This design was run with a modified .lib file in place of the original IHP SG13G2 PDK's. Gate delays, capacitances and power were changed (see the excerpt below), so these are not the results of the original IHP SG13G2. The PDK's .lef, .gds and wire RC files are unchanged.

==> config.mk <==
export PLATFORM = ihp-sg13g2
export DESIGN_NAME = score_uart_reporter
export DESIGN_NICKNAME = d
export VERILOG_FILES = /design/src/rtl/score_uart_pkg.sv /design/src/rtl/bin2bcd_serial.sv /design/src/rtl/score_uart_reporter.sv
export SDC_FILE = /design/constraint.sdc
export NUM_CORES = 1
export LEC_CHECK = 0
export ABC_AREA = 1
export BUFFER_PORTS_ARGS = -buffer_cell sg13g2_buf_2
export CORE_MARGIN = 24
export CORE_UTILIZATION = 55
export CTS_CLUSTER_DIAMETER = 60
export CTS_CLUSTER_SIZE = 8
export DETAILED_ROUTE_END_ITERATION = 7
export GPL_ROUTABILITY_DRIVEN = 0
export LIB_FILES = /design/modified/sg13g2_stdcell_typ_1p20V_25C.lib
export PLACE_DENSITY = 0.8
export SYNTH_ARGS = -nofsm -noshare
export SYNTH_HDL_FRONTEND = slang
export SYNTH_SLANG_ARGS = --single-unit
==> constraint.sdc <==
create_clock -name clk -period 1.3 [get_ports clk]
set_input_delay 0.39 -clock clk [delete_from_list [all_inputs] [get_ports clk]]
set_output_delay 0.39 -clock clk [all_outputs]
set_load 0.01 [all_outputs]
==> src/rtl/score_uart_pkg.sv <==
// Shared state encoding, ASCII constants and frame sizing helpers
// for the score UART reporter.
package score_uart_pkg;

  typedef enum logic [1:0] {StIdle, StConvert, StSend, StWait} state_e;

  localparam logic [7:0] CH_S    = 8'h53;
  localparam logic [7:0] CH_ZERO = 8'h30;
  localparam logic [7:0] CH_CR   = 8'h0D;
  localparam logic [7:0] CH_LF   = 8'h0A;

  // 'S' + digits + CR + LF
  function automatic int unsigned frame_len(input int unsigned num_digits);
    return num_digits + 3;
  endfunction

  function automatic longint unsigned pow10(input int unsigned n);
    longint unsigned p;
    p = 1;
    for (int unsigned i = 0; i < n; i++) p = p * 10;
    return p;
  endfunction

endpackage

==> src/rtl/bin2bcd_serial.sv <==
// Serial double-dabble converter: one bit per clock, done pulses exactly
// SCORE_W cycles after start with the BCD result stable on bcd.
module bin2bcd_serial #(
  parameter int unsigned SCORE_W    = 20,
  parameter int unsigned NUM_DIGITS = 5
) (
  input  logic                    clk,
  input  logic                    rst,
  input  logic                    start,
  input  logic [SCORE_W-1:0]      bin,
  output logic                    done,
  output logic [4*NUM_DIGITS-1:0] bcd
);

  localparam int unsigned CntW = $clog2(SCORE_W + 1);
  localparam int unsigned BcdW = 4 * NUM_DIGITS;

  logic [SCORE_W-1:0] shift_q;
  logic [BcdW-1:0]    bcd_q;
  logic [BcdW-1:0]    bcd_adj;
  logic [CntW-1:0]    cnt_q;
  logic               run_q;
  logic               done_q;

  always_comb begin
    bcd_adj = bcd_q;
    for (int d = 0; d < NUM_DIGITS; d++) begin
      if (bcd_q[4*d +: 4] >= 4'd5) bcd_adj[4*d +: 4] = bcd_q[4*d +: 4] + 4'd3;
    end
  end

  always_ff @(posedge clk or negedge rst) begin
    if (!rst) begin
      shift_q <= '0;
      bcd_q   <= '0;
      cnt_q   <= '0;
      run_q   <= 1'b0;
      done_q  <= 1'b0;
    end else begin
      done_q <= 1'b0;
      if (start) begin
        // The first shift is folded into the load (nothing to adjust yet),
        // so the last shift lands exactly SCORE_W cycles after start.
        bcd_q   <= BcdW'(bin[SCORE_W-1]);
        shift_q <= bin << 1;
        cnt_q   <= CntW'(1);
        run_q   <= 1'b1;
      end else if (run_q) begin
        bcd_q   <= (bcd_adj << 1) | BcdW'(shift_q[SCORE_W-1]);
        shift_q <= shift_q << 1;
        cnt_q   <= cnt_q + CntW'(1);
        if (cnt_q == CntW'(SCORE_W - 1)) begin
          run_q  <= 1'b0;
          done_q <= 1'b1;
        end
      end
    end
  end

  assign done = done_q;
  assign bcd  = bcd_q;

endmodule

==> src/rtl/score_uart_reporter.sv <==
// Formats the player score as "S<digits>\r\n" and feeds it byte-by-byte to
// the UART byte transmitter over its dv/active/done handshake.
module score_uart_reporter
  import score_uart_pkg::*;
#(
  parameter int unsigned SCORE_W    = 20,
  parameter int unsigned NUM_DIGITS = 5
) (
  input  logic               clk,
  input  logic               rst,
  input  logic [SCORE_W-1:0] score,
  input  logic               force_send,
  input  logic               tx_active,
  input  logic               tx_done,
  output logic               tx_dv,
  output logic [7:0]         tx_byte,
  output logic               busy,
  output logic               frame_done
);

  localparam int unsigned     FRAME_LEN = frame_len(NUM_DIGITS);
  localparam int unsigned     IdxW      = $clog2(FRAME_LEN + 1);
  localparam longint unsigned SatLimit  = pow10(NUM_DIGITS);

  state_e               state_q, state_d;
  logic [SCORE_W-1:0]   last_sent_q, last_sent_d;
  logic                 pending_q, pending_d;
  logic [IdxW-1:0]      idx_q, idx_d;
  logic                 tx_dv_q, tx_dv_d;
  logic [7:0]           tx_byte_q, tx_byte_d;
  logic                 busy_q, busy_d;
  logic                 frame_done_q, frame_done_d;

  logic                    conv_start;
  logic                    conv_done;
  logic [SCORE_W-1:0]      score_sat;
  logic [4*NUM_DIGITS-1:0] bcd;
  logic [3:0]              digit;
  logic [7:0]              frame_byte;

  // Scores that don't fit in NUM_DIGITS are shown as all nines.
  assign score_sat = (64'(score) >= SatLimit) ? SCORE_W'(SatLimit - 1) : score;

  bin2bcd_serial #(
    .SCORE_W    (SCORE_W),
    .NUM_DIGITS (NUM_DIGITS)
  ) u_bin2bcd (
    .clk   (clk),
    .rst   (rst),
    .start (conv_start),
    .bin   (score_sat),
    .done  (conv_done),
    .bcd   (bcd)
  );

  always_comb begin
    digit = '0;
    for (int d = 0; d < NUM_DIGITS; d++) begin
      if (idx_q == IdxW'(NUM_DIGITS - d)) digit = bcd[4*d +: 4];
    end
    if (idx_q == '0)                           frame_byte = CH_S;
    else if (idx_q <= IdxW'(NUM_DIGITS))       frame_byte = CH_ZERO + {4'b0, digit};
    else if (idx_q == IdxW'(NUM_DIGITS + 1))   frame_byte = CH_CR;
    else                                       frame_byte = CH_LF;
  end

  always_comb begin
    state_d      = state_q;
    last_sent_d  = last_sent_q;
    pending_d    = pending_q;
    idx_d        = idx_q;
    tx_dv_d      = 1'b0;
    tx_byte_d    = tx_byte_q;
    busy_d       = busy_q;
    frame_done_d = 1'b0;
    conv_start   = 1'b0;

    if (force_send && state_q != StIdle) pending_d = 1'b1;

    unique case (state_q)
      StIdle: begin
        if (score != last_sent_q || force_send || pending_q) begin
          conv_start  = 1'b1;
          last_sent_d = score;
          pending_d   = 1'b0;
          busy_d      = 1'b1;
          idx_d       = '0;
          state_d     = StConvert;
        end
      end
      StConvert: begin
        if (conv_done) state_d = StSend;
      end
      StSend: begin
        if (!tx_active) begin
          tx_dv_d   = 1'b1;
          tx_byte_d = frame_byte;
          state_d   = StWait;
        end
      end
      StWait: begin
        if (tx_done) begin
          if (idx_q == IdxW'(FRAME_LEN - 1)) begin
            idx_d        = '0;
            frame_done_d = 1'b1;
            busy_d       = 1'b0;
            state_d      = StIdle;
          end else begin
            idx_d   = idx_q + IdxW'(1);
            state_d = StSend;
          end
        end
      end
    endcase
  end

  always_ff @(posedge clk or negedge rst) begin
    if (!rst) begin
      state_q      <= StIdle;
      last_sent_q  <= '0;
      pending_q    <= 1'b0;
      idx_q        <= '0;
      tx_dv_q      <= 1'b0;
      tx_byte_q    <= '0;
      busy_q       <= 1'b0;
      frame_done_q <= 1'b0;
    end else begin
      state_q      <= state_d;
      last_sent_q  <= last_sent_d;
      pending_q    <= pending_d;
      idx_q        <= idx_d;
      tx_dv_q      <= tx_dv_d;
      tx_byte_q    <= tx_byte_d;
      busy_q       <= busy_d;
      frame_done_q <= frame_done_d;
    end
  end

  assign tx_dv      = tx_dv_q;
  assign tx_byte    = tx_byte_q;
  assign busy       = busy_q;
  assign frame_done = frame_done_q;

endmodule

==> ihp-sg13g2_excerpts/config.mk <==
# Some lines of ihp-sg13g2/config.mk
# The design's config.mk overrides what is set with ?=.
export DONT_USE_CELLS += \
sg13g2_lgcp_1 \
sg13g2_sighold \
sg13g2_slgcp_1 \
sg13g2_dfrbp_2
export IO_PLACER_V ?= Metal2
export IO_PLACER_H ?= Metal3
export CORE_MARGIN ?= 17.5
export PLACE_DENSITY ?= 0.65
export MIN_ROUTING_LAYER    ?= Metal2
export MAX_ROUTING_LAYER    ?= Metal5
==> ihp-sg13g2_excerpts/tech.lef <==
# Some lines of ihp-sg13g2/lef/sg13g2_tech.lef
LAYER Metal1
  TYPE ROUTING ;
  DIRECTION HORIZONTAL ;
  PITCH 0.42 ;
  WIDTH 0.16 ;
END Metal1
LAYER Metal2
  TYPE ROUTING ;
  DIRECTION VERTICAL ;
  PITCH 0.48 ;
  WIDTH 0.20 ;
END Metal2
LAYER Metal3
  TYPE ROUTING ;
  DIRECTION HORIZONTAL ;
  PITCH 0.42 ;
  WIDTH 0.20 ;
END Metal3
LAYER Metal4
  TYPE ROUTING ;
  DIRECTION VERTICAL ;
  PITCH 0.48 ;
  WIDTH 0.20 ;
END Metal4
LAYER Metal5
  TYPE ROUTING ;
  DIRECTION HORIZONTAL ;
  PITCH 0.42 ;
  WIDTH 0.20 ;
END Metal5
# Some lines of ihp-sg13g2/lef/sg13g2_stdcell.lef
SITE CoreSite
  CLASS CORE ;
  SIZE 0.48 BY 3.78 ;
END CoreSite
==> ihp-sg13g2_excerpts/setRC.tcl <==
# Some lines of ihp-sg13g2/setRC.tcl
# kohm/um and pF/um, for estimates until the routed wires are extracted.
set_layer_rc -layer Metal2 -resistance 2.53519E-03 -capacitance 1.69121E-04
set_layer_rc -layer Metal3 -resistance 1.54329E-03 -capacitance 1.82832E-04
set_layer_rc -layer Metal4 -resistance 6.31424E-04 -capacitance 1.66454E-04
set_layer_rc -layer Metal5 -resistance 6.84051E-04 -capacitance 8.57431E-05
set_wire_rc -signal -resistance 2.07259E-03 -capacitance 1.73072E-04
set_wire_rc -clock -resistance 2.48603E-03 -capacitance 1.44812E-04
==> ihp-sg13g2_excerpts/modified/cells.lib <==
/* Modified .lib (not the original IHP SG13G2 values) */
/* An excerpt, not the whole library; the values are the modified ones that the flow read. It holds,
   for a selection of cell families, the type with the most total area after synthesis of run 1. It
   also covers part of the worst setup path after synthesis of run 1. Delay tables are given for
   some arcs of that path, cut to the rows and columns near its slews and loads. Further tables are
   examples, with their first few index points only. Everything else is left out. */
/* /design/modified/sg13g2_stdcell_typ_1p20V_25C.lib (modified) */
library (sg13g2_stdcell_typ_1p20V_25C) {
  delay_model : table_lookup;
  capacitive_load_unit (1,pf);
  leakage_power_unit : "1pW";
  time_unit : "1ns";
  voltage_unit : "1V";
  input_threshold_pct_fall : 50;
  input_threshold_pct_rise : 50;
  nom_voltage : 1.2;
  output_threshold_pct_fall : 50;
  output_threshold_pct_rise : 50;
  slew_lower_threshold_pct_fall : 20;
  slew_lower_threshold_pct_rise : 20;
  slew_upper_threshold_pct_fall : 80;
  slew_upper_threshold_pct_rise : 80;
  power_lut_template (POWER_7x7ds1) {
    variable_1 : input_transition_time;
    variable_2 : total_output_net_capacitance;
  }
  lu_table_template (TIMING_DELAY_7x7ds1) {
    variable_1 : input_net_transition;
    variable_2 : total_output_net_capacitance;
  }
  power_lut_template (passive_POWER_7x1ds1) {
    variable_1 : input_transition_time;
  }
  cell (sg13g2_a21oi_1) {
    area : 9.072;
    cell_leakage_power : 127.069;
    pin (Y) {
      direction : "output";
      function : "!((A1*A2)+B1)";
      timing () {
        related_pin : "A1";
        timing_sense : negative_unate;
        timing_type : combinational;
        cell_rise (TIMING_DELAY_7x7ds1) {
          index_1 ("0.0186, 0.0966");
          index_2 ("0.001, 0.0234");
          values ( \
            "0.0375282, 0.142962", \
            "0.0581182, 0.16893" \
          );
        }
      }
    }
    pin (A1) {
      direction : "input";
      capacitance : 0.00337559;
      rise_capacitance : 0.00334423;
      fall_capacitance : 0.00340695;
    }
    pin (A2) {
      direction : "input";
      capacitance : 0.00341543;
      rise_capacitance : 0.00346732;
      fall_capacitance : 0.00336354;
    }
    pin (B1) {
      direction : "input";
      capacitance : 0.00322368;
      rise_capacitance : 0.00330266;
      fall_capacitance : 0.00314472;
    }
  }
  cell (sg13g2_and2_1) {
    area : 9.072;
    cell_leakage_power : 141.738;
    pin (X) {
      direction : "output";
      function : "(A*B)";
      timing () {
        related_pin : "A";
        timing_sense : positive_unate;
        timing_type : combinational;
        cell_rise (TIMING_DELAY_7x7ds1) {
          index_1 ("0.0186, 0.0966, 0.174");
          index_2 ("0.001, 0.0234");
          values ( \
            "0.0457453, 0.0932066", \
            "0.0679562, 0.116089", \
            "0.0825316, 0.131235" \
          );
        }
      }
    }
    pin (A) {
      direction : "input";
      capacitance : 0.00292394;
      rise_capacitance : 0.00292603;
      fall_capacitance : 0.00292185;
    }
    pin (B) {
      direction : "input";
      capacitance : 0.00291654;
      rise_capacitance : 0.00297792;
      fall_capacitance : 0.00285515;
    }
  }
  cell (sg13g2_buf_16) {
    area : 45.36;
    pin (X) {
      direction : "output";
      function : "A";
      timing () {
        related_pin : "A";
        timing_sense : positive_unate;
        timing_type : combinational;
        cell_rise (TIMING_DELAY_7x7ds1) {
          index_1 ("0.0186, 0.0966, 0.174");
          index_2 ("0.001, 0.3744");
          values ( \
            "0.0425369, 0.0987559", \
            "0.0711436, 0.12827", \
            "0.0896998, 0.148358" \
          );
        }
      }
    }
    pin (A) {
      direction : "input";
      capacitance : 0.0226764;
      rise_capacitance : 0.0230566;
      fall_capacitance : 0.0222961;
    }
  }
  cell (sg13g2_buf_8) {
    area : 23.5872;
    cell_leakage_power : 948.985;
    pin (X) {
      direction : "output";
      function : "A";
    }
    pin (A) {
      direction : "input";
      capacitance : 0.0113925;
      rise_capacitance : 0.0115828;
      fall_capacitance : 0.0112022;
    }
  }
  cell (sg13g2_dfrbpq_1) {
    area : 48.9888;
    cell_leakage_power : 643.25;
    pin (Q) {
      direction : "output";
      function : "IQ";
      timing () {
        related_pin : "CLK";
        timing_sense : non_unate;
        timing_type : rising_edge;
        cell_rise (TIMING_DELAY_7x7ds1) {
          index_1 ("0.0186, 0.0966");
          index_2 ("0.001, 0.0234, 0.039");
          values ( \
            "0.12036, 0.170598, 0.203951", \
            "0.14929, 0.199971, 0.233413" \
          );
        }
      }
    }
    pin (CLK) {
      direction : "input";
      capacitance : 0.00288047;
      rise_capacitance : 0.00308812;
      fall_capacitance : 0.0026382;
      internal_power () {
        rise_power (passive_POWER_7x1ds1) {
          index_1 ("0.0186, 0.0966");
          values ( \
            "0.0190005, 0.0183361" \
          );
        }
      }
    }
    pin (D) {
      direction : "input";
      capacitance : 0.0014764;
      rise_capacitance : 0.00146591;
      fall_capacitance : 0.00148691;
    }
    pin (RESET_B) {
      direction : "input";
      capacitance : 0.00529013;
      rise_capacitance : 0.00530045;
      fall_capacitance : 0.00528152;
    }
    ff (IQ,IQN) {
      clear : "RESET_B'";
      clocked_on : "CLK";
      next_state : "D";
    }
  }
  cell (sg13g2_inv_1) {
    area : 5.4432;
    cell_leakage_power : 61.7431;
    pin (Y) {
      direction : "output";
      function : "!(A)";
    }
    pin (A) {
      direction : "input";
      capacitance : 0.00275275;
      rise_capacitance : 0.00280243;
      fall_capacitance : 0.00270308;
    }
  }
  cell (sg13g2_inv_2) {
    area : 7.2576;
    pin (Y) {
      direction : "output";
      function : "!(A)";
      timing () {
        related_pin : "A";
        timing_sense : negative_unate;
        timing_type : combinational;
        cell_fall (TIMING_DELAY_7x7ds1) {
          index_1 ("0.0186, 0.0966");
          index_2 ("0.001, 0.0468, 0.078");
          values ( \
            "0.0103817, 0.0430001, 0.0636936", \
            "0.0205309, 0.0703494, 0.093024" \
          );
        }
      }
    }
    pin (A) {
      direction : "input";
      capacitance : 0.00544788;
      rise_capacitance : 0.00554534;
      fall_capacitance : 0.00535042;
    }
  }
  cell (sg13g2_mux2_1) {
    area : 18.144;
    cell_leakage_power : 362.118;
    pin (X) {
      direction : "output";
      function : "(!S*A0)+(S*A1)";
      timing () {
        related_pin : "A0";
        timing_sense : positive_unate;
        timing_type : combinational;
        cell_rise (TIMING_DELAY_7x7ds1) {
          index_1 ("0.0186, 0.0966");
          index_2 ("0.001, 0.0234, 0.039");
          values ( \
            "0.0707639, 0.134018, 0.173778", \
            "0.102573, 0.166126, 0.205972" \
          );
        }
      }
    }
    pin (A0) {
      direction : "input";
      capacitance : 0.0030308;
      rise_capacitance : 0.00307708;
      fall_capacitance : 0.00298451;
    }
    pin (A1) {
      direction : "input";
      capacitance : 0.00314422;
      rise_capacitance : 0.00319032;
      fall_capacitance : 0.00309813;
    }
    pin (S) {
      direction : "input";
      capacitance : 0.00550484;
      rise_capacitance : 0.00555528;
      fall_capacitance : 0.00545439;
    }
  }
  cell (sg13g2_nand2_1) {
    area : 7.2576;
    cell_leakage_power : 89.3702;
    pin (Y) {
      direction : "output";
      function : "!(A*B)";
      internal_power () {
        related_pin : "B";
        rise_power (POWER_7x7ds1) {
          index_1 ("0.0186, 0.0966");
          index_2 ("0.001, 0.0234");
          values ( \
            "0.00232096, 0.00249651", \
            "0.00213945, 0.00233454" \
          );
        }
      }
    }
    pin (A) {
      direction : "input";
      capacitance : 0.00253962;
      rise_capacitance : 0.00257632;
      fall_capacitance : 0.00250291;
    }
    pin (B) {
      direction : "input";
      capacitance : 0.00262075;
      rise_capacitance : 0.00272451;
      fall_capacitance : 0.00251698;
    }
  }
  cell (sg13g2_nand2_2) {
    area : 10.8864;
    pin (Y) {
      direction : "output";
      function : "!(A*B)";
      timing () {
        related_pin : "A";
        timing_sense : negative_unate;
        timing_type : combinational;
        cell_rise (TIMING_DELAY_7x7ds1) {
          index_1 ("0.0186, 0.0966");
          index_2 ("0.001, 0.0468");
          values ( \
            "0.0163558, 0.0693545", \
            "0.0311775, 0.103482" \
          );
        }
        cell_fall (TIMING_DELAY_7x7ds1) {
          index_1 ("0.0186, 0.0966");
          index_2 ("0.001, 0.0468");
          values ( \
            "0.0222072, 0.10279", \
            "0.0389314, 0.135908" \
          );
        }
      }
      timing () {
        related_pin : "B";
        timing_sense : negative_unate;
        timing_type : combinational;
        cell_rise (TIMING_DELAY_7x7ds1) {
          index_1 ("0.0186, 0.0966");
          index_2 ("0.001, 0.0468, 0.078");
          values ( \
            "0.0196902, 0.0722598, 0.107027", \
            "0.0390182, 0.106803, 0.142632" \
          );
        }
      }
    }
    pin (A) {
      direction : "input";
      capacitance : 0.00492063;
      rise_capacitance : 0.00500211;
      fall_capacitance : 0.00483915;
    }
    pin (B) {
      direction : "input";
      capacitance : 0.00502755;
      rise_capacitance : 0.00523803;
      fall_capacitance : 0.00481708;
    }
  }
  cell (sg13g2_nand3_1) {
    area : 9.072;
    pin (Y) {
      direction : "output";
      function : "!(A*B*C)";
      timing () {
        related_pin : "C";
        timing_sense : negative_unate;
        timing_type : combinational;
        cell_fall (TIMING_DELAY_7x7ds1) {
          index_1 ("0.0186, 0.0966");
          index_2 ("0.001, 0.0234, 0.039");
          values ( \
            "0.0457209, 0.15401, 0.228354", \
            "0.0663143, 0.17901, 0.253753" \
          );
        }
      }
    }
    pin (A) {
      direction : "input";
      capacitance : 0.0025342;
      rise_capacitance : 0.00256585;
      fall_capacitance : 0.00250254;
    }
    pin (B) {
      direction : "input";
      capacitance : 0.00264835;
      rise_capacitance : 0.00274112;
      fall_capacitance : 0.00255558;
    }
    pin (C) {
      direction : "input";
      capacitance : 0.00262167;
      rise_capacitance : 0.00272822;
      fall_capacitance : 0.00251512;
    }
  }
  cell (sg13g2_nor2_1) {
    area : 7.2576;
    cell_leakage_power : 66.3388;
    pin (Y) {
      direction : "output";
      function : "!(A+B)";
    }
    pin (A) {
      direction : "input";
      capacitance : 0.00386166;
      rise_capacitance : 0.00382547;
      fall_capacitance : 0.00389786;
    }
    pin (B) {
      direction : "input";
      capacitance : 0.00370721;
      rise_capacitance : 0.00380082;
      fall_capacitance : 0.00361358;
    }
  }
  cell (sg13g2_nor2_2) {
    area : 10.8864;
    pin (Y) {
      direction : "output";
      function : "!(A+B)";
      timing () {
        related_pin : "A";
        timing_sense : negative_unate;
        timing_type : combinational;
        cell_rise (TIMING_DELAY_7x7ds1) {
          index_1 ("0.0186, 0.0966");
          index_2 ("0.001, 0.0234, 0.039");
          values ( \
            "0.0338794, 0.0913346, 0.130342", \
            "0.0539462, 0.117732, 0.157424" \
          );
        }
      }
    }
    pin (A) {
      direction : "input";
      capacitance : 0.00737022;
      rise_capacitance : 0.00731215;
      fall_capacitance : 0.00742828;
    }
    pin (B) {
      direction : "input";
      capacitance : 0.00711749;
      rise_capacitance : 0.00730392;
      fall_capacitance : 0.00693104;
    }
  }
  cell (sg13g2_o21ai_1) {
    area : 9.072;
    cell_leakage_power : 169.698;
    pin (Y) {
      direction : "output";
      function : "!((A1+A2)*B1)";
      timing () {
        related_pin : "A1";
        timing_sense : negative_unate;
        timing_type : combinational;
        cell_rise (TIMING_DELAY_7x7ds1) {
          index_1 ("0.0186, 0.0966, 0.174");
          index_2 ("0.001, 0.0234, 0.039");
          values ( \
            "0.0427786, 0.143121, 0.21183", \
            "0.0610229, 0.16386, 0.23275", \
            "0.0728858, 0.18161, 0.250751" \
          );
        }
      }
      internal_power () {
        related_pin : "B1";
        rise_power (POWER_7x7ds1) {
          index_1 ("0.0186, 0.0966");
          index_2 ("0.001, 0.0234");
          values ( \
            "0.00293444, 0.0038243", \
            "0.00266869, 0.00341533" \
          );
        }
      }
    }
    pin (A1) {
      direction : "input";
      capacitance : 0.00296696;
      rise_capacitance : 0.00304848;
      fall_capacitance : 0.00288545;
    }
    pin (A2) {
      direction : "input";
      capacitance : 0.00293973;
      rise_capacitance : 0.00310424;
      fall_capacitance : 0.00277522;
    }
    pin (B1) {
      direction : "input";
      capacitance : 0.00282447;
      rise_capacitance : 0.00290367;
      fall_capacitance : 0.00274528;
    }
  }
  cell (sg13g2_tielo) {
    area : 7.2576;
    cell_leakage_power : 69.9961;
    pin (L_LO) {
      direction : "output";
      function : "0";
    }
  }
  cell (sg13g2_xnor2_1) {
    area : 14.5152;
    cell_leakage_power : 159.709;
    pin (Y) {
      direction : "output";
      function : "!(A^B)";
      timing () {
        related_pin : "A";
        timing_sense : non_unate;
        timing_type : combinational;
        cell_rise (TIMING_DELAY_7x7ds1) {
          index_1 ("0.0186, 0.0966");
          index_2 ("0.001, 0.0234, 0.039");
          values ( \
            "0.0446048, 0.15286, 0.226605", \
            "0.067189, 0.179238, 0.253281" \
          );
        }
      }
    }
    pin (A) {
      direction : "input";
      capacitance : 0.00567801;
      rise_capacitance : 0.00571153;
      fall_capacitance : 0.00564449;
    }
    pin (B) {
      direction : "input";
      capacitance : 0.00513919;
      rise_capacitance : 0.00516071;
      fall_capacitance : 0.00511768;
    }
  }
}
The following results are with the modified .lib, not the original.
* Word-level counts from Yosys, hierarchy flattened
Index checks and enable logic that the tools add are counted.
** Word-level totals
- Flip-flop bits (word level) :: 85
- Bits in latches :: 0
- Bits in writable memories :: 0
- Bits in read-only memories :: 0
- Input bits :: 25
- Output and inout bits :: 11
- Logic and storage cells :: 110
- Memories kept :: 0
** Operators by class
- Add/subtract/negate cells :: 8
- Multiply operators :: 0
- Div/mod/pow operators :: 0
- $lt $le $gt $ge :: 7
- Eq/ne operators :: 17
- Shift-type cells :: 0
- Mux-type cells :: 50
- Bitwise logic cells :: 2
- Reductions and logical operators :: 13
** Operator list (number)
- 2-to-1 mux 20 bit :: 5
- 2-to-1 mux 4 bit :: 12
- >= comparator 20 x 17 -> 1 bit (second input constant) :: 1
- >= comparator 4 x 3 -> 1 bit (second input constant) :: 5
- != test 20 bit :: 1
- OR 20 x 1 -> 20 bit :: 1
- 2-to-1 mux 1 bit :: 19
- adder 4 x 2 -> 4 bit (second input constant) :: 4
- equality test 4 x 3 -> 1 bit (second input constant) :: 4
- 2-to-1 mux 7 bit :: 2
- 2-to-1 mux 2 bit :: 5
- 2-to-1 mux 5 bit :: 2
- equality test 4 x 2 -> 1 bit (second input constant) :: 2
- != test 2 bit (second input constant) :: 4
- case mux 2 bit (4 select lines) :: 1
- case mux 4 bit (2 select lines) :: 1
- AND reduction 4 bit :: 2
- adder 6 x 4 -> 7 bit (first input constant) :: 1
- 2-to-1 mux 3 bit :: 2
- nonzero test 2 bit :: 3
- adder 5 x 1 -> 5 bit (second input constant) :: 1
- equality test 5 bit (second input constant) :: 1
- adder 4 x 1 -> 4 bit (second input constant) :: 1
- equality test 2 bit (second input constant) :: 2
- 13 further kinds :: 15

* Longest topological paths before layout
Gate-level depths: netlist of run 1.
- Word-level depth :: 9
- Depth in mapped cells :: 17
- Gate-level depth less buffers :: 14

* By module
From an unflattened synthesis of run 1, not the netlist that was laid out.
** Second synthesis, totals
- Cells, all modules :: 601
- Area, all modules :: 8317.2 um2
** By module, submodules not included
- bin2bcd_serial :: instances 1, cells an instance 290, area each 4272.9 um2
- score_uart_reporter :: instances 1, cells an instance 311, area each 4044.3 um2

* Least setup slack after synthesis of run 1
Ideal clock, no wire load.
- Path kind :: input to register
- Start point :: input score[19]
- End point :: register u_bin2bcd.shift_q[17]
- Setup time :: 87 ps
- Arrival :: 1025 ps
- Data required time :: 1213 ps
- Path slack :: 187 ps
- Stages on the path :: 15
- Path buffers :: 3
- Path through :: inv_2 -> nand2_2 -> nand3_1 -> nor2_1 -> nand2_2 -> nor2_2 -> nand2_2 -> buf_4 -> nand2_2 -> buf_8 -> nand2_2 -> inv_4 -> buf_16 -> nand2_2 -> nand2_2
** Between the ends
- Word-level cells in the longest chain between the ends :: 6
- Elaborated cells between the ends (all ways) :: 9
- Classes of those cells :: order compare: 1; eq/ne: 1; mux: 4; reduce/logical: 3
** Ends and longest elaborated chain
- from (decl) :: RTL line score_uart_reporter.sv:11 : input logic [SCORE_W-1:0] score,
- parallel branches: the longest is 6 deep, another holds >= comparator 20 x 17 -> 1 bit
- to (signal assigned) :: RTL line bin2bcd_serial.sv:45 : shift_q <= bin << 1;
- to (signal assigned) :: RTL line bin2bcd_serial.sv:50 : shift_q <= shift_q << 1;
- to (decl) :: RTL line bin2bcd_serial.sv:18 : logic [SCORE_W-1:0] shift_q;
Parallel ways; which one is timed is not known.
A chain may end at the register's enable or synchronous reset.

* Final worst setup path of run 1
- Start point :: input score[14]
- End point :: register last_sent_q[18]
** Between the ends
- Word-level cells in the longest chain between the ends :: 4
** Ends and longest elaborated chain
- != test 20 bit :: RTL line score_uart_reporter.sv:82 : if (score != last_sent_q || force_send || pending_q) begin
- logical OR 1 bit (2 in series) :: RTL line score_uart_reporter.sv:82
- AND reduction 2 bit (no line)
- to (signal assigned) :: RTL line score_uart_reporter.sv:129 : last_sent_q <= last_sent_d;
- to (decl) :: RTL line score_uart_reporter.sv:26 : logic [SCORE_W-1:0] last_sent_q, last_sent_d;
No other way between the ends.

* Use of the excerpt's cells after synthesis of run 1
** Instances and area
- dfrbpq_1 :: number 83, area 4066.1 um2
- nand2_1 :: number 149, area 1081.4 um2
- o21ai_1 :: number 79, area 716.7 um2
- inv_1 :: number 130, area 707.6 um2
- nand3_1 :: number 47, area 426.4 um2
- nand2_2 :: number 28, area 304.8 um2
- xnor2_1 :: number 21, area 304.8 um2
- buf_8 :: number 8, area 188.7 um2
- a21oi_1 :: number 10, area 90.7 um2
- nor2_1 :: number 11, area 79.8 um2
- and2_1 :: number 7, area 63.5 um2
- buf_16 :: number 1, area 45.4 um2
- mux2_1 :: number 2, area 36.3 um2
- nor2_2 :: number 3, area 32.7 um2
- inv_2 :: number 4, area 29.0 um2
- tielo :: number 1, area 7.3 um2
- types not in the excerpt (10) :: number 67, area 655.0 um2
- total :: number 651, area 8836.1 um2

* Cell delays on the worst setup path before layout of run 1
Ideal clock, no wire load.
** Start of the path
- Path kind :: input to register
- Arrival at the input port :: 0.3900 ns
** Arcs
- inv_2 :: arc A->Y, transitions rise->fall, slew at the input 0.0000 ns, fanout 3, load 0.0103 pF, arc delay 0.0137 ns
- nand2_2 :: arc A->Y, transitions fall->rise, slew at the input 0.0111 ns, fanout 1, load 0.0027 pF, arc delay 0.0169 ns
- nand3_1 :: arc C->Y, transitions rise->fall, slew at the input 0.0171 ns, fanout 1, load 0.0036 pF, arc delay 0.0580 ns
- nor2_1 :: arc B->Y, transitions fall->rise, slew at the input 0.0439 ns, fanout 1, load 0.0050 pF, arc delay 0.0578 ns
- nand2_2 :: arc A->Y, transitions rise->fall, slew at the input 0.0551 ns, fanout 1, load 0.0074 pF, arc delay 0.0424 ns
- nor2_2 :: arc A->Y, transitions fall->rise, slew at the input 0.0328 ns, fanout 2, load 0.0080 pF, arc delay 0.0558 ns
- nand2_2 :: arc B->Y, transitions rise->fall, slew at the input 0.0504 ns, fanout 1, load 0.0047 pF, arc delay 0.0414 ns
- buf_4 :: arc A->X, transitions fall->fall, slew at the input 0.0252 ns, fanout 10, load 0.0274 pF, arc delay 0.0638 ns
- nand2_2 :: arc A->Y, transitions fall->rise, slew at the input 0.0272 ns, fanout 1, load 0.0116 pF, arc delay 0.0307 ns
- buf_8 :: arc A->X, transitions rise->rise, slew at the input 0.0325 ns, fanout 7, load 0.0481 pF, arc delay 0.0616 ns
- nand2_2 :: arc A->Y, transitions rise->fall, slew at the input 0.0286 ns, fanout 4, load 0.0189 pF, arc delay 0.0567 ns
- inv_4 :: arc A->Y, transitions fall->rise, slew at the input 0.0547 ns, fanout 6, load 0.0359 pF, arc delay 0.0323 ns
- buf_16 :: arc A->X, transitions rise->rise, slew at the input 0.0296 ns, fanout 10, load 0.0481 pF, arc delay 0.0537 ns
- nand2_2 :: arc A->Y, transitions rise->fall, slew at the input 0.0200 ns, fanout 1, load 0.0048 pF, arc delay 0.0293 ns
- nand2_2 :: arc B->Y, transitions fall->rise, slew at the input 0.0226 ns, fanout 1, load 0.0015 pF, arc delay 0.0212 ns
** End of the path
- Arrival :: 1.0253 ns
- Data required time :: 1.2125 ns
- Path slack :: 0.1873 ns

The following results are with the modified .lib, not the original.
==> results of run 1 <==
worst max-delay path by stage:
stage | start | endpoint | cells after the start
4_1_cts | last_sent_q[14]$_DFFE_PN0P_ | u_bin2bcd.bcd[10]$_DFFE_PN0P_ | 11
6_report | score[14] | last_sent_q[18]$_DFFE_PN0P_ | 12
3_5_place_dp | score[6] | u_bin2bcd.bcd[10]$_DFFE_PN0P_ | 12
2_1_floorplan | score[19] | u_bin2bcd.shift_q[17]$_DFFE_PN0P_ | 15
5_1_grt | last_sent_q[14]$_DFFE_PN0P_ | u_bin2bcd.bcd[10]$_DFFE_PN0P_ | 11
3_3_place_gp | score[6] | u_bin2bcd.bcd[10]$_DFFE_PN0P_ | 12
per-layer routing:
metal | GRT usage | vias to the layer above
Metal3 | 0.104 | 122
Metal2 | 0.186 | 1837
Metal1 | - | 2220
Metal4 | 0 | 2
Metal5 | 0 | -
cell usage in the layout (no fill, tap or decap), types with 7 or more instances in the layout:
master and instances:
nor2_1 11, nand4_1 7, nand2_1 149, and2_1 7, a21oi_1 10, buf_1 50
nand3_1 47, nand2_2 28, inv_1 130, buf_2 41, o21ai_1 79, dfrbpq_1 83
nand2b_1 31, buf_8 20, xnor2_1 21
state kept, by name (all words and copies together) (netlist names), 2 cells and up:
register / cells
last_sent_q: 20
u_bin2bcd.bcd: 20
u_bin2bcd.shift_q: 19
tx_byte: 7
u_bin2bcd.cnt_q: 5
idx_q: 4
state_q: 2
final cells by class:
cell class | count | area (µm²) | area share
Multi-Input combinational cell | 408 | 3650 | 0.376
Tie cell | 1 | 7.26 | 0.000748
Clock buffer | 30 | 486 | 0.0501
Timing Repair Buffer | 83 | 749 | 0.0772
Sequential cell | 83 | 4070 | 0.419
Inverter | 135 | 748 | 0.0770
metrics by stage:
| step | cell area [µm²] | hold WS [ps] | cells | power [mW] |
|---|---|---|---|---|
| floorplan | 8840 | 194 | 651 | 12.6 |
| global placement | 9220 | 201 | 710 | 13.1 |
| detailed placement | 9220 | 205 | 710 | 13.3 |
| CTS | 9710 | 211 | 740 | 15.7 |
| global route | 9710 | 219 | 740 | 16.4 |
| finish | 9710 | 211 | 740 | 15.7 |
report_power, final:
group | internal (mW) | total [mW] | switching (mW)
clock network | 1.61 | 2.35 | 0.737
registers | 8.71 | 9.21 | 0.504
logic | 2.19 | 4.11 | 1.92
total | 12.5 | 15.7 | 3.16
cell families (layout without fill, tap and decap cells):
logic type,count (synthesis),in the layout,synth area share
DFF,83,83,0.460
xor gates and xnor gates,25,25,0.0411
AOI/OAI and AO/OA,94,94,0.0984
other,1,1,0.000821
muxes,2,2,0.00411
buffers and inverters,159,248,0.126
and+or+nand+nor,287,287,0.270
tightest hold or removal path, cell delays in order, from the launching register on:
cell,delay [ps]
dfrbpq_1,140
inv_1,20
o21ai_1,30
==> flow_summary.ini, run 1 <==
[critical_path]
worstPathMaxFanout = 8
ff2ff_setup_slack_ps = 300
critical_path.top_delay_family = simple AND/OR/NAND/NOR gates
cp.required_ps = 1480
path_cells = buf_2 > xnor2_1 > nand3_1 > inv_1 > nand2_2 > nor2_2 > nand2_2 > nand2_2 > buf_2 > buf_1 > nand2_1 > o21ai_1
r2r_cells = 11
max_stage_delay_ps = 120
r2r-end = last_sent_q[18]$_DFFE_PN0P_
arrival_ps = 1200
crit_path_end_kind = flip-flop
cp_common_cell = nand2_2
reg2reg_from = last_sent_q[14]$_DFFE_PN0P_
path_class = in2reg
crit_slowest_cell = buf_1
path_buf_inv = 4
critPathLaunchType = input pin

[drt]
firstDrtPassIters = 4
vias = 4181
drt-wirelength-per-cell_um = 20.3
initialDrtViolationCount = 201
dr_wl_metal4_um = 700
wl_metal2_um = 7920
routed_wl_um = 15000
wl_metal3_um = 6380
top_layer = Metal5
ant_nets = 0
via_per_inst = 5.65
drc = 0

[floorplan]
fp.coreArea_um2 = 15300
die_x_um = 175
chipHeight_um = 175
ios = 36
die_area_um2 = 30500
num_tap_cells = 0
initial_core_util = 0.576
num_rows = 32

[timing]
timing.final.ws_setup_ps = 280
setup_viol = 0
clock_skew_ps = 4.40
finalCritPeriodShare = 0.784
final.setup.tns_ps = 0
relSlewSlack = 0.904
grt_setup_unrepaired = no
fmax_ghz = 0.981
finalHoldViolCount = 0
drv_fanout = 1
period_needed_ps = 1020
worst_pin_slew_ps = 241
slew_viol_final = 0

[grt]
antenna_found_initial = 0
first_global_vias = 4251
grt.total_usage = 0.0703
grt_pass1_wl_um = 25700
overflow = 0
grt_max_degree = 17

[cts]
cts_tree = built
cts_resized = 0
cts.clk_slew.worst_paths_ps = 30
cts_sinks = 83
root_buffer = buf_4
clock_path_buffers = 2
htree_levels = 4
cts_setup_buffers = 0
hold_buffers = 0
cts_buffers = 17
insertion_delay_ps = 280

[outcome]
violations = fanout limit
outcome = finished with violations

[place]
dp_hpwl_um = 11900
place_ws_ps = 21.9
io_buffers = 34

[finish]
diodes = 0
syn_to_final_growth_pct = 9.86
layout.nets = 754
drive_gt1_frac = 0.134
final.fill_count = 794
post-route-util = 0.633

[logic_synthesis]
ys_types = 26
syn_inst = 651
synth_top_area_cell = dfrbpq_1
yosysMostFrequentCell = nand2_1
synth_top_cells_by_area = dfrbpq_1 (46%), nand2_1 (12%), o21ai_1 (8.1%)
syn_nets = 676
synth-seq-cells = 83
synth_common_cells = nand2_1 (149), inv_1 (130), dfrbpq_1 (83)
yosysSeqAreaShare = 0.460
avgSynthCellArea_um2 = 13.6
netlist.area_leader.share = 0.460
netlist_area_um2 = 8840
synthFlopType = dfrbpq_1
ys_warn_count = 1

[run]
cap_violations = 0

[hold_path]
hold-path-endpoint = u_bin2bcd.shift_q[15]$_DFFE_PN0P_
whs_path_depth = 2
hp-class = reg2reg
holdCritStartpoint = u_bin2bcd.shift_q[15]$_DFFE_PN0P_

[power]
p_leak_nw = 491
ir_worst_vdd_v = 0.0315
powerDensity_nw_per_um2 = 1610
Note: power is estimated with default switching activity, not from simulation.
==> run 2: changes to the inputs <==
--- a/config.mk
+++ b/config.mk
@@ -5,16 +5,16 @@
 export SDC_FILE = /design/constraint.sdc
 export NUM_CORES = 1
 export LEC_CHECK = 0
-export ABC_AREA = 1
+export ABC_AREA = 0
 export BUFFER_PORTS_ARGS = -buffer_cell sg13g2_buf_2
 export CORE_MARGIN = 24
-export CORE_UTILIZATION = 55
+export CORE_UTILIZATION = 54
 export CTS_CLUSTER_DIAMETER = 60
 export CTS_CLUSTER_SIZE = 8
 export DETAILED_ROUTE_END_ITERATION = 7
 export GPL_ROUTABILITY_DRIVEN = 0
 export LIB_FILES = /design/modified/sg13g2_stdcell_typ_1p20V_25C.lib
-export PLACE_DENSITY = 0.8
+export PLACE_DENSITY = 0.82
 export SYNTH_ARGS = -nofsm -noshare
 export SYNTH_HDL_FRONTEND = slang
 export SYNTH_SLANG_ARGS = --single-unit
==> constraint.sdc (replaced) <==
create_clock -name clk -period 0.8 [get_ports clk]
set_input_delay 0.24 -clock clk [delete_from_list [all_inputs] [get_ports clk]]
set_output_delay 0.24 -clock clk [all_outputs]
set_load 0.01 [all_outputs]
The following results are with the modified .lib, not the original.
==> run 2 against run 1 <==
Effect of this change:
- the flow finishes with violations (fanout limit, setup timing)
- global-route usage rose by 0.42 points
- synthesized cell count fell by 34%
- die area fell by 6.2%
- cell count fell by 23%
- register-to-register slack got worse by 660 ps
- flip-flop and latch count did not move
- clock skew rose by 0.68 ps
==> flow_summary.ini, run 2 <==
[outcome]
outcome = finished with violations
violations = fanout limit, setup timing

[cts]
hold_buffers = 0
cts_sinks = 83
cts_buffers = 17
root_buffer = buf_4
clock_path_buffers = 2
htree_levels = 4
cts.clk_slew.worst_paths_ps = 30
cts_tree = built
insertion_delay_ps = 280

[logic_synthesis]
syn_nets = 453
synth-seq-cells = 83
avgSynthCellArea_um2 = 18.6
synth_top_area_cell = dfrbpq_1
syn_inst = 428
ys_warn_count = 1
netlist.area_leader.share = 0.512
netlist_area_um2 = 7940
synth_top_cells_by_area = dfrbpq_1 (51%), mux2_1 (15%), and2_1 (4.2%)
synth_common_cells = dfrbpq_1 (83), mux2_1 (67), and2_1 (37)
yosysMostFrequentCell = dfrbpq_1
yosysSeqAreaShare = 0.512
synthFlopType = dfrbpq_1
ys_types = 27

[timing]
relSlewSlack = 0.915
drv_fanout = 1
final.setup.tns_ps = -23130
finalHoldViolCount = 0
worst_pin_slew_ps = 212
slew_viol_final = 0
period_needed_ps = 1160
clock_skew_ps = 5.08
fmax_ghz = 0.864
setup_viol = 72
grt_setup_unrepaired = yes
timing.final.ws_setup_ps = -358
finalCritPeriodShare = 1.45

[finish]
post-route-util = 0.703
syn_to_final_growth_pct = 25.4
seqCellArea_um2 = 4070
diodes = 0
final_cell_mix = dfrbpq_1 (79), buf_1 (79), mux2_1 (67)
drive_gt1_frac = 0.176
layout.nets = 587
multi_input_area_um2 = 3550
final.fill_count = 588

[grt]
first_global_vias = 3632
busiest_layer = Metal2
grtUsagemetal2 = 0.200
grt_max_degree = 17
grt.total_usage = 0.0745
grt_pass1_wl_um = 24400
antenna_found_initial = 0
overflow = 0
grt.metal4_usage = 0.00126
metal3_usage = 0.107

[critical_path]
crit_path_end_kind = flip-flop
cp.required_ps = 980
reg2reg_from = last_sent_q[10]$_DFFE_PN0P_
arrival_ps = 1340
worstPathMaxFanout = 4
r2r-end = u_bin2bcd.shift_q[3]$_DFFE_PN0P_
ff2ff_setup_slack_ps = -360
r2r_cells = 8
critPathLaunchType = flip-flop
path_class = reg2reg

[power]
power_mw = 27.5
powerDensity_nw_per_um2 = 2760
p_leak_nw = 432
ir_worst_vdd_v = 0.0296

[drt]
initialDrtViolationCount = 227
dr_wl_metal4_um = 864
wl_metal2_um = 8750
firstDrtPassIters = 4
drt-wirelength-per-cell_um = 28.2
via_per_inst = 6.46
drc = 0
wl_metal3_um = 6480
vias = 3701
routed_wl_um = 16100
ant_nets = 0

[floorplan]
die_area_um2 = 28700
num_tap_cells = 0
num_rows = 31
fp.coreArea_um2 = 14200
die_x_um = 169
initial_core_util = 0.560
ios = 36
chipHeight_um = 169

[run]
cap_violations = 0

[hold_path]
hp-class = in2reg
whs_path_depth = 2
hold-path-endpoint = tx_dv$_DFF_PN0_
holdCritStartpoint = tx_active

[place]
io_buffers = 34
dp_hpwl_um = 11100
## run 2: per-stage QoR
step | cell area (µm²) | setup slack (ps) | hold WS, ps | cells
3_3_place_gp | 9000 | -455 | 218 | 535
5_1_grt | 9960 | -404 | 53.6 | 573
3_5_place_dp | 9010 | -550 | 230 | 536
6_report | 9960 | -358 | 79.9 | 573
2_1_floorplan | 7940 | -237 | 212 | 428
4_1_cts | 9830 | -330 | 62.3 | 573
## run 2: how the worst max path moves through the flow
stage | from | endpoint | slack [ps]
after global routing | last_sent_q[10]$_DFFE_PN0P_ | u_bin2bcd.shift_q[6]$_DFFE_PN0P_ | -400
final | last_sent_q[10]$_DFFE_PN0P_ | u_bin2bcd.shift_q[3]$_DFFE_PN0P_ | -360
after floorplan | score[10] | u_bin2bcd.shift_q[10]$_DFFE_PN0P_ | -240
after global placement | score[10] | u_bin2bcd.shift_q[10]$_DFFE_PN0P_ | -460
after CTS | last_sent_q[17]$_DFFE_PN0P_ | u_bin2bcd.shift_q[16]$_DFFE_PN0P_ | -330
after detailed placement | score[10] | u_bin2bcd.shift_q[9]$_DFFE_PN0P_ | -550
## run 2: metal layers
layer / share of wire / vias to the layer above
Metal1: - / 1813
Metal2: 0.54 / 1715
Metal3: 0.40 / 166
Metal4: 0.054 / 7
Metal5: 0.0031 / -
## run 2: power breakdown
part,total [mW],switching [mW],internal [mW]
clock network,3.91,1.29,2.62
logic,8.45,2.54,5.91
registers,15.1,1.06,14.1
total,27.5,4.89,22.6
## run 2: worst max-delay path, stage by stage, from the launching register on
cell      delay [ps]
dfrbpq_2         140
xor2_1            80
nor4_2           150
nand4_1          200
o21ai_1          100
buf_4            100
buf_8             70
buf_8             60
mux2_1           150
## run 2: area by class of cell
class	instances	share of cell area
tie cells	1	0.000729
inverters	19	0.0104
flip-flops and latches	83	0.409
clock buffers	30	0.0488
repair buffers	139	0.175
multi-input cells	301	0.356
## run 2: logic make-up (layout without fill, tap and decap cells)
logic type             Yosys count  count (layout)  synth area share
XOR/XNOR                        30              30            0.0548
other                            1               1          0.000914
multiplexers                    67              67             0.153
buffers and inverters           43             188            0.0459
AO/OA/AOI/OAI                   64              64            0.0804
flip-flops                      83              83             0.512
AND/OR/NAND/NOR                140             140             0.153
## run 2: what timing repair did
item | CTS | global route
setup endpoints to repair | 72 | 80
setup buffers | 9 | 8
resized for setup | 25 | 16
pin swaps | 4 | 6
==> run 3: changes to the inputs <==
--- a/config.mk
+++ b/config.mk
@@ -15,6 +15,7 @@
 export GPL_ROUTABILITY_DRIVEN = 0
 export LIB_FILES = /design/modified/sg13g2_stdcell_typ_1p20V_25C.lib
 export PLACE_DENSITY = 0.82
+export RECOVER_POWER = 100
 export SYNTH_ARGS = -nofsm -noshare
 export SYNTH_HDL_FRONTEND = slang
 export SYNTH_SLANG_ARGS = --single-unit
The following results are with the modified .lib, not the original.
==> run 3 against run 2 <==
Effect of this change:
- the run still ends with fanout limit, setup timing unresolved
- power fell by 0.47%
- final area fell by 1.3%
- combinational power decreased by 1%
- die area unchanged
- largest cell class unchanged
- register-to-register slack is essentially flat
- flip-flop and latch count is the same
- critical path depth is the same
- utilization is 0.93 points lower
- fmax rose by 1.0%
- first-iteration DRC count grew 7.0%
- clock power is essentially flat
- worst hold slack better by 9.5 ps
==> flow_summary.ini, run 3 (synthesis results as in run 2) <==
[outcome]
outcome = finished with violations
violations = fanout limit, setup timing

[timing]
finalHoldViolCount = 0
worst_pin_slew_ps = 188
slew_viol_final = 0
relSlewSlack = 0.925
grt_setup_unrepaired = yes
period_needed_ps = 1150
whs_ps = 89.3
drv_fanout = 1
clock_skew_ps = 6.11
finalCritPeriodShare = 1.43
timing.final.ws_setup_ps = -346
fmax_ghz = 0.872
setup_viol = 72

[power]
ir_worst_vdd_v = 0.0296
p_sw_mw = 4.87
p_clk_frac = 0.143
powerDensity_nw_per_um2 = 2790
p_int_mw = 22.5
p_leak_nw = 434
power_switching_share = 0.178
p_seq_frac = 0.553
pwr-share-comb = 0.304

[place]
place_ws_ps = -550
dp_hpwl_um = 11100
io_buffers = 34

[floorplan]
die_x_um = 169
die_area_um2 = 28700
num_tap_cells = 0
chipHeight_um = 169
num_rows = 31
ios = 36
fp.coreArea_um2 = 14200
initial_core_util = 0.560

[finish]
syn_to_final_growth_pct = 23.8
post-route-util = 0.693
multi_input_area_um2 = 3540
drive_gt1_frac = 0.140
seqCellArea_um2 = 4070
diodes = 0
layout.nets = 587
final.fill_count = 605
final_cell_mix = buf_1 (99), dfrbpq_1 (79), mux2_1 (67)
final_common_cell = buf_1

[grt]
antenna_found_initial = 0
grt_max_degree = 17
overflow = 0
grt_pass1_wl_um = 24400
first_global_vias = 3632
grt.total_usage = 0.0745

[run]
cap_violations = 0

[cts]
cts_tree = built
root_buffer = buf_4
cts_buffers = 17
cts.clk_slew.worst_paths_ps = 30
clock_path_buffers = 2
insertion_delay_ps = 280
hold_buffers = 0
cts_sinks = 83
htree_levels = 4

[drt]
drt-wirelength-per-cell_um = 28.2
firstDrtPassIters = 5
wl_metal2_um = 8710
wl_metal3_um = 6520
dr_wl_metal4_um = 933
drc = 0
routed_wl_um = 16200
vias = 3667
via_per_inst = 6.40
ant_nets = 0
initialDrtViolationCount = 243

[critical_path]
path_class = reg2reg
path_cells = xor2_1 > nor4_2 > nand4_1 > o21ai_1 > buf_4 > buf_8 > buf_8 > mux2_1
worstPathMaxFanout = 4
crit_slowest_cell = nand4_1
cp.required_ps = 990
ff2ff_setup_slack_ps = -350
cp_common_cell = buf_8
crit_path_end_kind = flip-flop
arrival_ps = 1330
critPathLaunchType = flip-flop
max_stage_delay_ps = 190

[hold_path]
hp-class = in2reg
-- run 3: what timing repair did --
action / 4_1_cts / 5_1_grt
setup endpoints to repair: 72 / 80
pin swaps: 4 / 6
gates resized for setup: 25 / 16
setup buffers: 9 / 8
-- run 3: metal layers --
metal / GRT usage / vias up / share of wire
Metal3: 0.107 / 156 / 0.40
Metal2: 0.200 / 1699 / 0.54
Metal5: 0 / - / 0.0014
Metal4: 0.00126 / 2 / 0.058
Metal1: - / 1810 / -
-- run 3: path summary, 6_finish.rpt --
check | start | endpoint | depth (start not counted)
setup / recovery | last_sent_q[10]$_DFFE_PN0P_ | u_bin2bcd.shift_q[3]$_DFFE_PN0P_ | 8
hold / removal | tx_active | state_q[0]$_DFFE_PN0P_ | 2
setup reg to reg | last_sent_q[10]$_DFFE_PN0P_ | u_bin2bcd.shift_q[3]$_DFFE_PN0P_ | 8
hold reg to reg | busy$_DFFE_PN0P_ | busy$_DFFE_PN0P_ | 2
max in group asynchronous | rst | u_bin2bcd.bcd[15]$_DFFE_PN0P_ | 4
min in group asynchronous | rst | last_sent_q[10]$_DFFE_PN0P_ | 1
-- run 3: critical path, delay by kind of cell (launching register included) --
kind / cells / cell delay, ps
buf+inv: 3 / 230
xor+xnor: 1 / 80
flops: 1 / 140
compound gates: 1 / 100
simple gates: 2 / 340
mux: 1 / 150
-- run 3: cell type report --
cell class | instances | area share
Tie cell | 1 | 0.000738
Multi-Input combinational cell | 301 | 0.361
Clock buffer | 30 | 0.0495
Timing Repair Buffer | 139 | 0.164
Sequential cell | 83 | 0.414
Inverter | 19 | 0.0105
-- run 3: power groups by stage --
stage                     clock network [mW]  registers (mW)  logic, mW
final                                   3.91            15.1       8.33
after global routing                    4.11            15.3       8.84
after CTS                               3.90            15.1       8.09
after detailed placement                   0            15.1       7.46
after global placement                     0            15.0       7.21
after floorplan                            0            14.8       5.83
-- run 3: metrics by stage --
stage	power [mW]	instance area, µm²	cells	TNS [ps]
after floorplan	20.7	7940	428	-14450
after global placement	22.2	9000	535	-30670
after detailed placement	22.6	9010	536	-37800
after CTS	27.1	9830	573	-21800
after global routing	28.2	9830	573	-27090
final	27.4	9830	573	-22370
